`config.mk`:
```
export PLATFORM = asap7
export DESIGN_NAME = i2c_poll_sequencer
export DESIGN_NICKNAME = d
export VERILOG_FILES = /design/src/rtl/i2c_poll_sequencer.sv
export SDC_FILE = /design/constraint.sdc
export NUM_CORES = 1
export LEC_CHECK = 0
export ABC_AREA = 0
export BUFFER_PORTS_ARGS = -buffer_cell BUFx2_ASAP7_75t_R
export CORE_UTILIZATION = 57
export CORNER = WC
export CTS_CLUSTER_SIZE = 40
export DETAILED_ROUTE_END_ITERATION = 10
export HOLD_SLACK_MARGIN = 12.0
export PLACE_DENSITY = 0.95
export SLEW_MARGIN = 20
export SYNTH_ARGS = -nofsm -noshare
export SYNTH_HDL_FRONTEND = slang
export SYNTH_SLANG_ARGS = --single-unit
export TNS_END_PERCENT = 5
```
`constraint.sdc`:
```
# times in ps, capacitances in fF
create_clock -name clk -period 1580 [get_ports clk]
set_input_delay 316 -clock clk [delete_from_list [all_inputs] [get_ports clk]]
set_output_delay 316 -clock clk [all_outputs]
set_load 2 [all_outputs]
```
`src/rtl/i2c_poll_sequencer.sv`:
```
// rtl/i2c_poll_sequencer.sv - polling command sequencer in front of i2c_master (optional init write: I2C_SEQ_INIT_EN)
module i2c_poll_sequencer #(
    parameter logic [6:0]  DEV_ADDR   = 7'h48,
    parameter logic [7:0]  REG_PTR    = 8'h00,
    parameter int          READ_BYTES = 2,
    parameter logic [31:0] INIT_DATA  = 32'h0000_0160,
    parameter int          INIT_BYTES = 2,
    parameter int          POLL_DIV   = 1000000,
    parameter int          TIMEOUT    = 500000
) (
    input  logic        clk,
    input  logic        rst_n,
    input  logic        enable,
    output logic        i2c_start,
    input  logic        i2c_busy,
    output logic [6:0]  i2c_addr,
    output logic        i2c_rw,
    output logic [4:0]  i2c_bytes,
    output logic [31:0] i2c_data_out,
    input  logic [31:0] i2c_data_in,
    input  logic        i2c_valid,
    output logic [31:0] value,
    output logic        value_strobe,
    output logic        nack,
    output logic [7:0]  err_count
);

    // Each REQ state is immediately followed by its WAIT state (REQ + 1)
    localparam logic [2:0] S_IDLE      = 3'd0;
`ifdef I2C_SEQ_INIT_EN
    localparam logic [2:0] S_INIT_REQ  = 3'd1;
    localparam logic [2:0] S_INIT_WAIT = 3'd2;
    localparam logic [4:0] INIT_LEN    = 5'(INIT_BYTES);
`endif
    localparam logic [2:0] S_PTR_REQ   = 3'd3;
    localparam logic [2:0] S_PTR_WAIT  = 3'd4;
    localparam logic [2:0] S_RD_REQ    = 3'd5;
    localparam logic [2:0] S_RD_WAIT   = 3'd6;
    localparam logic [2:0] S_HOLD      = 3'd7;

    localparam logic [31:0] TMO_LAST  = 32'(TIMEOUT - 1);
    localparam logic [31:0] POLL_LAST = 32'(POLL_DIV - 1);
    localparam logic [4:0]  RD_LEN    = 5'(READ_BYTES);
    localparam logic [31:0] RD_MASK   = (READ_BYTES >= 4) ? 32'hFFFF_FFFF :
                                        32'((64'd1 << (8 * READ_BYTES)) - 64'd1);
    localparam logic [31:0] PTR_WORD  = {24'h0, REG_PTR};

    logic [2:0]  r_state;
    logic [31:0] r_cnt;
    logic        r_busy_meta, r_busy_s;
    logic        r_valid_meta, r_valid_s;
    logic        r_start, r_rw, r_strobe, r_nack;
    logic [4:0]  r_bytes;
    logic [31:0] r_data_out, r_value;
    logic [7:0]  r_err;
    logic        w_tmo;
    logic [7:0]  w_err_next;
`ifdef I2C_SEQ_INIT_EN
    logic        r_init_pend;
`else
    logic        w_unused_init;
    assign w_unused_init = ^INIT_DATA ^ (INIT_BYTES != 0);
`endif

    assign w_tmo      = (r_cnt >= TMO_LAST);
    assign w_err_next = (r_err == 8'hFF) ? r_err : r_err + 8'd1;

    // Synchronize master status; busy resets high so a master still busy across reset is never re-issued to
    always_ff @(posedge clk or negedge rst_n) begin
        if (!rst_n) begin
            r_busy_meta  <= 1'b1;
            r_busy_s     <= 1'b1;
            r_valid_meta <= 1'b0;
            r_valid_s    <= 1'b0;
        end else begin
            r_busy_meta  <= i2c_busy;
            r_busy_s     <= r_busy_meta;
            r_valid_meta <= i2c_valid;
            r_valid_s    <= r_valid_meta;
        end
    end

    // Sequencer FSM: request fields are loaded on the edge entering REQ, start rises one cycle later
    always_ff @(posedge clk or negedge rst_n) begin
        if (!rst_n) begin
            r_state    <= S_IDLE;
            r_cnt      <= '0;
            r_start    <= 1'b0;
            r_rw       <= 1'b0;
            r_bytes    <= '0;
            r_data_out <= '0;
            r_value    <= '0;
            r_strobe   <= 1'b0;
            r_nack     <= 1'b0;
            r_err      <= '0;
`ifdef I2C_SEQ_INIT_EN
            r_init_pend <= 1'b1;
`endif
        end else begin
            r_strobe <= 1'b0;
            r_cnt    <= r_cnt + 32'd1;
            case (r_state)
                S_IDLE: begin
                    r_start <= 1'b0;
                    if (enable && !r_busy_s) begin
                        r_cnt <= '0;
                        r_rw  <= 1'b0;
`ifdef I2C_SEQ_INIT_EN
                        if (r_init_pend) begin
                            r_init_pend <= 1'b0;
                            r_bytes     <= INIT_LEN;
                            r_data_out  <= INIT_DATA;
                            r_state     <= S_INIT_REQ;
                        end else begin
                            r_bytes    <= 5'd1;
                            r_data_out <= PTR_WORD;
                            r_state    <= S_PTR_REQ;
                        end
`else
                        r_bytes    <= 5'd1;
                        r_data_out <= PTR_WORD;
                        r_state    <= S_PTR_REQ;
`endif
                    end
                end
`ifdef I2C_SEQ_INIT_EN
                S_INIT_REQ,
`endif
                S_PTR_REQ, S_RD_REQ: begin
                    if (r_busy_s) begin
                        r_start <= 1'b0;
                        r_cnt   <= '0;
                        r_state <= r_state + 3'd1;
                    end else if (w_tmo) begin
                        r_start <= 1'b0;
                        r_cnt   <= '0;
                        r_err   <= w_err_next;
                        r_state <= S_HOLD;
                    end else begin
                        r_start <= 1'b1;
                    end
                end
`ifdef I2C_SEQ_INIT_EN
                S_INIT_WAIT: begin
                    if (!r_busy_s) begin
                        r_cnt      <= '0;
                        r_bytes    <= 5'd1;
                        r_data_out <= PTR_WORD;
                        r_state    <= S_PTR_REQ;
                    end else if (w_tmo) begin
                        r_cnt   <= '0;
                        r_err   <= w_err_next;
                        r_state <= S_HOLD;
                    end
                end
`endif
                S_PTR_WAIT: begin
                    if (!r_busy_s) begin
                        r_cnt   <= '0;
                        r_rw    <= 1'b1;
                        r_bytes <= RD_LEN;
                        r_state <= S_RD_REQ;
                    end else if (w_tmo) begin
                        r_cnt   <= '0;
                        r_err   <= w_err_next;
                        r_state <= S_HOLD;
                    end
                end
                S_RD_WAIT: begin
                    if (!r_busy_s) begin
                        r_cnt   <= '0;
                        r_state <= S_HOLD;
                        if (r_valid_s) begin
                            r_value  <= i2c_data_in & RD_MASK;
                            r_strobe <= 1'b1;
                            r_nack   <= 1'b0;
                        end else begin
                            r_nack <= 1'b1;
                            r_err  <= w_err_next;
                        end
                    end else if (w_tmo) begin
                        r_cnt   <= '0;
                        r_err   <= w_err_next;
                        r_state <= S_HOLD;
                    end
                end
                S_HOLD: begin
                    if (!enable || (r_cnt >= POLL_LAST)) begin
                        r_cnt   <= '0;
                        r_state <= S_IDLE;
                    end
                end
                default: begin
                    r_start <= 1'b0;
                    r_state <= S_IDLE;
                end
            endcase
        end
    end

    assign i2c_start    = r_start;
    assign i2c_addr     = DEV_ADDR;
    assign i2c_rw       = r_rw;
    assign i2c_bytes    = r_bytes;
    assign i2c_data_out = r_data_out;
    assign value        = r_value;
    assign value_strobe = r_strobe;
    assign nack         = r_nack;
    assign err_count    = r_err;

endmodule

```
==> impl_metrics.py, run 1 <==
metrics = {
    "synthesis": {
        "synth_area_leader_cell": "DFFASRHQNx1",
        "syn_inst": 396,
        "synthTopCellsByArea": "DFFASRHQNx1 48%, BUFx2 9.7%, AND3x1 4.9%, NAND2x1 4.9%, NOR2x1 3.7%",
        "ys_types": 33,
        "yosysWarnings": 1,
        "synth_area_sq_um": 53.9,
        "synth-seq-area-share_pct": 47.8,
        "synth.ff_latch_count": 68,
        "netlist.area_leader.share_pct": 47.8,
        "avgSynthCellArea_sq_um": 0.136,
    },
    "timing": {
        "relSlewSlack_pct": 32.5,
        "hold_viol_final": 0,
        "finalSetupViolCount": 0,
        "tightest_slew_ps": 216,
        "finalSetupTns_ps": 0,
        "fin_crit_sh_pct": 42.2,
        "grt_setup_unrepaired": "false",
        "clock.fmax_ghz": 1.50,
        "slew_violations": 0,
        "clock_skew_ps": 11.3,
        "fin_crit_ps": 666,
    },
    "cts": {
        "cts_buffers": 9,
        "clk_latency_ps": 99,
        "ctsResizeCount": 0,
        "cts-hold-fix-buffers": 0,
        "cts_max_path_buffers": 2,
        "cts_root_buffer": "BUFx2",
        "clkTransAtPathRegs_ps": 57,
        "cts_setup_buffers": 0,
        "cts-htree-levels": 3,
        "cts_tree": "built",
        "clock_sinks": 68,
    },
    "worst_setup_path": {
        "cp.required_ps": 1651,
        "path_buf_inv": 0,
        "cp-start-kind": "flip-flop",
        "worst_path_most_repeated_cell": "OR5x1",
        "crit_fanout": 10,
        "criticalPathCategory": "reg -> reg",
        "endpoint_kind": "flip-flop",
        "cp_slowest_cell": "DFFASRHQNx1",
        "crit_path_cell_trace": "OR5x1 -> OR5x1 -> OR3x1 -> OR4x1 -> OR2x2 -> NAND2x1 -> AND3x2",
        "crit_family": "simple AND/OR/NAND/NOR gates",
        "max_stage_delay_ps": 127,
        "worstPathArrival_ps": 737,
    },
    "run_status": {
        "status": "complete, no violations",
    },
    "power": {
        "p_per_area_nw_per_um2": 1970,
        "p_leak_nw": 565,
        "peakVddDrop_mv": 0.862,
    },
    "finish": {
        "nets": 545,
        "layout_common_cells": "70 x TIEHIx1, 68 x DFFASRHQNx1, 61 x BUFx2, 56 x TIELOx1, 39 x INVx1",
        "areaGrowthSynthToFinish_pct": 13.4,
        "regArea_sq_um": 25.8,
        "antenna_cells": 0,
        "layout.cells.non_filler": 583,
        "multiInputGateArea_sq_um": 20.6,
        "final.fill_count": 437,
        "layout-drive-gt1-share_pct": 22.2,
        "layout_commonest_cell": "TIEHIx1",
    },
    "route": {
        "wirelength_um": 944,
        "vias_per_cell": 6.31,
        "first_pass_iters": 4,
        "wire_per_inst_um": 1.62,
        "drc_errors": 0,
        "route.antenna.remaining_nets": 0,
        "drt_iter0_drc": 86,
        "vias": 3676,
    },
    "die": {
        "fp.dieW_um": 11.7,
        "start_util_pct": 59.0,
        "rows": 35,
        "core-area_sq_um": 91.3,
        "die-area_sq_um": 137,
        "die_h_um": 11.7,
        "pin_count": 125,
    },
    "global_routing": {
        "grt_pass1_vias": 3450,
        "gr-total-overflow": 0,
        "grt_max_degree": 44,
        "grtUsageTotal_pct": 8.38,
        "grt_pass1_wl_um": 1520,
    },
    "place": {
        "dpl.cell_count": 567,
        "place.gp.congestion": 0.556,
        "portBuffers": 50,
        "hpwl_um": 730,
    },
    "run": {
        "cap_viol_max_count": 0,
    },
    "hold_path": {
        "hold_path_class": "reg -> reg",
    },
}
## stage by stage
step	hold slack [ps]	total power, mW	utilization, %	cell area, sq um	setup slack (ps)
floorplan	67.2	0.0874	-	59.3	976
global placement	70.9	0.0941	65.1	59.5	925
detailed placement	70.4	0.0955	65.1	59.5	924
CTS	59.8	0.121	66.9	61.1	917
global route	61.8	0.125	66.9	61.1	902
finish	60.2	0.120	66.9	61.1	914
## routing by layer
layer | track usage [%] | routed length (um)
M7 | 0 | 0
M6 | 0 | 0
M5 | 4.53 | 79
M4 | 2.09 | 93
M3 | 18.1 | 487
M2 | 16.3 | 283
## registers in the layout (all words and copies together), names as in the netlist, 2 cells and up
register	cells
value	16
err_count	8
i2c_bytes	2
r_state	3
r_cnt	32
## where the power goes
group          switching [mW]  total, mW  internal, mW  leakage (nW)
sequential            0.00896     0.0491        0.0400           137
combinational          0.0242     0.0458        0.0213           403
clock                  0.0145     0.0256        0.0110          25.3
## kinds of logic after synthesis
family,count (synthesis),synth area share (%)
buf+inv,115,13.8
fa+ha+maj,1,0.244
simple gates,153,25.8
other cells,2,0.162
compound gates,49,9.74
flops,68,47.8
xor+xnor,8,2.46
## final timing paths
check / endpoint / cells after the start / slack [ps] / start
worst max-delay path: r_cnt[27]$_DFF_PN0_ / 7 / 914 / r_cnt[1]$_DFF_PN0_
worst min-delay path: r_busy_s$_DFF_PN1_ / 1 / 60 / r_busy_meta$_DFF_PN1_
worst max register to register: r_cnt[27]$_DFF_PN0_ / 7 / 914 / r_cnt[1]$_DFF_PN0_
worst min register to register: r_busy_s$_DFF_PN1_ / 1 / 60 / r_busy_meta$_DFF_PN1_
max in group asynchronous: r_busy_meta$_DFF_PN1_ / 2 / 1099 / rst_n
min in group asynchronous: err_count[1]$_DFFE_PN0P_ / 1 / 238 / rst_n
## synth_stat cells (all sizes together)
master and number:
AND2 11, OR3 23, OAI21 8, AO221 2
NAND2 30, TIEHI 1, OR2 12, AND5 3
OAI22 1, OA211 6, AND3 31, INV 39
BUF 76, TIELO 1, XOR2 4, OA21 8
AO32 1, AND4 4, OR4 12, OA22 1
NOR3 1, OR5 3, AOI21 2, XNOR2 4
NOR2 23, DFFASRHQN 68, AO21 19, MAJ 1
AOI221 1
## area by class of cell
class	count	area share, %
Inverter	39	2.79
Multi-Input combinational cell	211	33.7
Sequential cell	68	42.2
Timing Repair Buffer	53	6.35
Clock inverter	4	0.597
Tap cell	70	3.34
Tie cell	126	9.02
Clock buffer	12	1.98
Note: power is estimated with default switching activity, not from simulation.
==> run 2, diff against run 1 <==
CORE_UTILIZATION = 53   (was 57)
PLACE_DENSITY = 0.91   (was 0.95)
clock period = 640 ps   (was 1580 ps; I/O delays follow)
==> impl_metrics.py, run 2 (synthesis gave the netlist of run 1 again) <==
metrics = {
    "run_status": {
        "status": "complete, no violations",
    },
    "cts": {
        "cts-htree-levels": 3,
        "clk_latency_ps": 100,
        "cts-hold-fix-buffers": 0,
        "ctsResizeCount": 0,
        "cts_buffers": 9,
        "cts_setup_buffers": 0,
        "clkTransAtPathRegs_ps": 63,
        "clock_sinks": 68,
        "cts_max_path_buffers": 2,
        "cts_root_buffer": "BUFx2",
        "cts_tree": "built",
    },
    "die": {
        "core-area_sq_um": 100,
        "die_h_um": 12.1,
        "die-area_sq_um": 146,
        "fp.dieW_um": 12.1,
        "start_util_pct": 53.7,
        "pin_count": 125,
        "rows": 37,
    },
    "timing": {
        "slew_violations": 0,
        "finalSetupTns_ps": 0,
        "relSlewSlack_pct": 25.2,
        "clock.fmax_ghz": 1.64,
        "grt_setup_unrepaired": "false",
        "fin_ws_ps": 29.5,
        "tightest_slew_ps": 239,
        "clock_skew_ps": 11.3,
        "fin_crit_ps": 610,
        "hold_viol_final": 0,
        "finalSetupViolCount": 0,
        "fin_crit_sh_pct": 95.4,
    },
    "worst_setup_path": {
        "r2r-end": "r_cnt[13]$_DFF_PN0_",
        "crit_path_cell_trace": "OR5x1 -> OR2x2 -> AO21x1 -> AO221x1 -> AND5x1 -> AO221x1 -> BUFx2 -> AND2x2",
        "worstPathArrival_ps": 707,
        "r2r_cells": 8,
        "cp.required_ps": 736,
        "crit_family": "simple AND/OR/NAND/NOR gates",
        "worst_path_most_repeated_cell": "AO221x1",
        "r2r_start": "r_cnt[2]$_DFF_PN0_",
        "r2r_slack_ps": 30,
        "path_buf_inv": 1,
        "crit_fanout": 12,
        "endpoint_kind": "flip-flop",
        "cp_slowest_cell": "DFFASRHQNx1",
        "cp-start-kind": "flip-flop",
        "max_stage_delay_ps": 120,
        "criticalPathCategory": "reg -> reg",
    },
    "hold_path": {
        "hold_path_class": "in -> reg",
        "hold_end": "value[1]$_DFFE_PN0P_",
        "hold_start": "i2c_data_in[1]",
        "hold_depth": 2,
    },
    "place": {
        "dpl.cell_count": 580,
        "dp_slack_ps": 42.8,
        "place.gp.congestion": 0.525,
        "hpwl_um": 723,
        "portBuffers": 50,
    },
    "power": {
        "peakVddDrop_mv": 2.29,
        "p_leak_nw": 585,
        "p_per_area_nw_per_um2": 4860,
    },
    "route": {
        "dr_wl_m4_um": 100,
        "route.antenna.remaining_nets": 0,
        "wirelength_um": 953,
        "drt_iter0_drc": 117,
        "drc_errors": 0,
        "wl_m3_um": 480,
        "wl_m2_um": 305,
        "vias_per_cell": 6.15,
        "vias": 3676,
        "first_pass_iters": 4,
        "wire_per_inst_um": 1.59,
    },
    "finish": {
        "nets": 556,
        "top_register": "r_cnt",
        "layout.cells.non_filler": 598,
        "post-route-util_pct": 62.1,
        "antenna_cells": 0,
        "areaGrowthSynthToFinish_pct": 15.7,
        "layout_common_cells": "70 x TIEHIx1, 70 x BUFx2, 68 x DFFASRHQNx1, 56 x TIELOx1, 39 x INVx1",
        "layout-drive-gt1-share_pct": 23.9,
        "largest_reg_flops": 32,
    },
    "global_routing": {
        "gr-total-overflow": 0,
        "grt_pass1_vias": 3381,
        "grt_max_degree": 58,
        "grtUsageTotal_pct": 7.80,
        "grt_pass1_wl_um": 1530,
    },
    "run": {
        "cap_viol_max_count": 0,
    },
}
-- run 2: per-stage QoR --
step	cell area, sq um	hold WS [ps]	total power, mW
after CTS	62.2	15.7	0.304
final	62.3	44.5	0.303
after global placement	60.4	67.9	0.238
after floorplan	59.3	67.2	0.215
after detailed placement	60.4	67.7	0.241
after global routing	62.3	34.6	0.315
-- run 2: where the power goes --
| group | total (mW) | internal [mW] | switching [mW] |
|---|---|---|---|
| Combinational | 0.123 | 0.0573 | 0.0648 |
| Clock | 0.0637 | 0.0253 | 0.0383 |
| Sequential | 0.117 | 0.0987 | 0.0180 |
-- run 2: worst max path at each step --
stage,slack (ps),to,cells past startpoint,startpoint
after floorplan,36,r_cnt[27]$_DFF_PN0_,9,r_cnt[1]$_DFF_PN0_
after global placement,49,r_cnt[13]$_DFF_PN0_,8,r_cnt[2]$_DFF_PN0_
after detailed placement,43,r_cnt[13]$_DFF_PN0_,8,r_cnt[2]$_DFF_PN0_
after CTS,32,r_cnt[13]$_DFF_PN0_,8,r_cnt[2]$_DFF_PN0_
after global routing,8,r_cnt[5]$_DFF_PN0_,8,r_cnt[2]$_DFF_PN0_
final,30,r_cnt[13]$_DFF_PN0_,8,r_cnt[2]$_DFF_PN0_
-- run 2: final cells by class --
type | instances | area (sq um)
clock buffer | 11 | 1.06
clock inverter | 5 | 0.700
fill | 473 | 38.0
inverter | 39 | 1.71
multi-input combinational | 211 | 20.6
sequential | 68 | 25.8
tap | 74 | 2.16
tie | 126 | 5.51
timing repair buffer | 64 | 4.84
-- run 2: worst reg2reg max path, stage delays in order, from the launching register on --
cell,delay [ps]
DFFASRHQNx1,120
OR5x1,108
OR2x2,57
AO21x1,36
AO221x1,44
AND5x1,48
AO221x1,95
BUFx2,65
AND2x2,37
-- run 2: layer usage --
metal	vias up	global-route usage [%]	share of wire, %
M1	1360	-	-
M6	0	0	0
M3	284	15.9	50
M7	-	0	0
M2	1953	16.2	32
M5	0	4.05	7.0
M4	79	2.30	10
==> run 3, diff against run 2 <==
CORE_UTILIZATION = 50   (was 53)
PLACE_DENSITY = 0.87   (was 0.91)
REMOVE_ABC_BUFFERS = 1   (was default)
SETUP_SLACK_MARGIN = 40.0   (was default)
==> impl_metrics.py, run 3 (synthesis gave the netlist of run 1 again) <==
metrics = {
    "timing": {
        "slew_violations": 0,
        "clock_skew_ps": 11.1,
        "clock.fmax_ghz": 1.70,
        "finalSetupViolCount": 0,
        "finalSetupTns_ps": 0,
        "tightest_slew_ps": 147,
        "fin_crit_ps": 589,
        "relSlewSlack_pct": 54.2,
        "timing.hold.ws_ps": 34.7,
        "fin_crit_sh_pct": 92.1,
        "fin_ws_ps": 50.8,
        "grt_setup_unrepaired": "true",
        "hold_viol_final": 0,
    },
    "die": {
        "die_h_um": 12.4,
        "core-area_sq_um": 106,
        "start_util_pct": 50.9,
        "rows": 38,
        "die-area_sq_um": 153,
        "pin_count": 125,
        "fp.dieW_um": 12.4,
    },
    "global_routing": {
        "grt_pass1_vias": 3437,
        "grt_max_degree": 55,
        "gr-total-overflow": 0,
        "grtUsageTotal_pct": 7.37,
        "grt_pass1_wl_um": 1500,
    },
    "worst_setup_path": {
        "crit_family": "simple AND/OR/NAND/NOR gates",
        "r2r_cells": 7,
        "cp_slowest_cell": "DFFASRHQNx1",
        "worst_path_most_repeated_cell": "OR5x1",
        "cp-start-kind": "flip-flop",
        "path_buf_inv": 0,
        "cp.required_ps": 710,
        "crit_path_cell_trace": "OR5x1 -> OR5x1 -> OR2x2 -> OR3x1 -> OR4x1 -> NAND2x1 -> AND3x1",
        "r2r_slack_ps": 51,
        "endpoint_kind": "flip-flop",
        "r2r-end": "r_cnt[18]$_DFF_PN0_",
        "criticalPathCategory": "reg -> reg",
        "crit_fanout": 5,
        "r2r_start": "r_cnt[3]$_DFF_PN0_",
        "max_stage_delay_ps": 113,
        "worstPathArrival_ps": 659,
    },
    "finish": {
        "post-route-util_pct": 59.4,
        "layout.cells.non_filler": 609,
        "layout_common_cells": "77 x BUFx2, 70 x TIEHIx1, 68 x DFFASRHQNx1, 56 x TIELOx1, 39 x INVx1",
        "final.fill_count": 548,
        "largest_reg_flops": 32,
        "fin_area_sq_um": 62.9,
        "antenna_cells": 0,
        "layout_commonest_cell": "BUFx2",
        "nets": 565,
        "areaGrowthSynthToFinish_pct": 16.8,
        "top_register": "r_cnt",
        "layout-drive-gt1-share_pct": 25.3,
    },
    "hold_path": {
        "hold_path_class": "in -> async",
    },
    "route": {
        "wl_m3_um": 453,
        "wirelength_um": 928,
        "wire_per_inst_um": 1.52,
        "drt_iter0_drc": 75,
        "dr_wl_m4_um": 103,
        "top_layer_used": "M5",
        "first_pass_iters": 4,
        "wl_m2_um": 309,
        "vias_per_cell": 5.94,
        "vias": 3618,
        "drc_errors": 0,
        "route.antenna.remaining_nets": 0,
    },
    "power": {
        "p_leak_nw": 595,
        "peakVddDrop_mv": 2.32,
        "p_per_area_nw_per_um2": 4700,
        "total_power_mw": 0.296,
    },
    "place": {
        "dpl-instance-area_sq_um": 60.5,
        "portBuffers": 50,
        "place.gp.congestion": 0.561,
        "hpwl_um": 700,
        "dp_slack_ps": 36.2,
        "dpl.cell_count": 583,
    },
    "cts": {
        "clkTransAtPathRegs_ps": 61,
        "cts_buffers": 9,
        "cts_max_path_buffers": 2,
        "cts-htree-levels": 3,
        "clk_latency_ps": 98,
        "cts_tree": "built",
        "cts_root_buffer": "BUFx2",
        "clock_sinks": 68,
    },
    "run": {
        "cap_viol_max_count": 0,
    },
    "run_status": {
        "status": "complete, no violations",
    },
}
[run 3: cell type report]
cell class	count	area (sq um)	area share, %
Tap cell	76	2.22	3.52
Multi-Input combinational cell	211	20.6	32.8
Clock inverter	7	0.627	0.997
Timing Repair Buffer	73	5.80	9.23
Inverter	39	1.71	2.71
Clock buffer	9	0.656	1.04
Tie cell	126	5.51	8.76
Sequential cell	68	25.8	41.0
[run 3: what timing repair did]
| action | CTS | global route |
|---|---|---|
| pin swaps | 0 | 1 |
| endpoints found under the hold margin | 0 | 9 |
| setup endpoints to repair | 15 | 10 |
| setup buffers | 0 | 5 |
| hold buffers | 0 | 3 |
| gates resized for setup | 1 | 0 |
[run 3: power breakdown]
group / internal (mW) / leakage, nW / switching, mW / total, mW
combinational: 0.0594 / 439 / 0.0652 / 0.125
clock: 0.0161 / 18.7 / 0.0383 / 0.0545
sequential: 0.0987 / 137 / 0.0174 / 0.116
[run 3: per-layer routing]
metal	vias to the layer above	track usage [%]
M1	1378	-
M2	1927	15.5
M3	238	14.8
M4	75	2.55
M5	0	3.57
M6	0	0
M7	-	0
[run 3: how the worst max path moves through the flow]
| stage | cells after the start | startpoint | endpoint |
|---|---|---|---|
| 3_3_place_gp | 8 | r_cnt[2]$_DFF_PN0_ | r_cnt[20]$_DFF_PN0_ |
| 5_1_grt | 7 | r_cnt[17]$_DFF_PN0_ | err_count[2]$_DFFE_PN0P_ |
| 3_5_place_dp | 8 | r_cnt[2]$_DFF_PN0_ | r_cnt[20]$_DFF_PN0_ |
| 4_1_cts | 7 | r_cnt[2]$_DFF_PN0_ | r_cnt[18]$_DFF_PN0_ |
| 6_report | 7 | r_cnt[3]$_DFF_PN0_ | r_cnt[18]$_DFF_PN0_ |
| 2_1_floorplan | 7 | r_cnt[1]$_DFF_PN0_ | r_cnt[15]$_DFF_PN0_ |
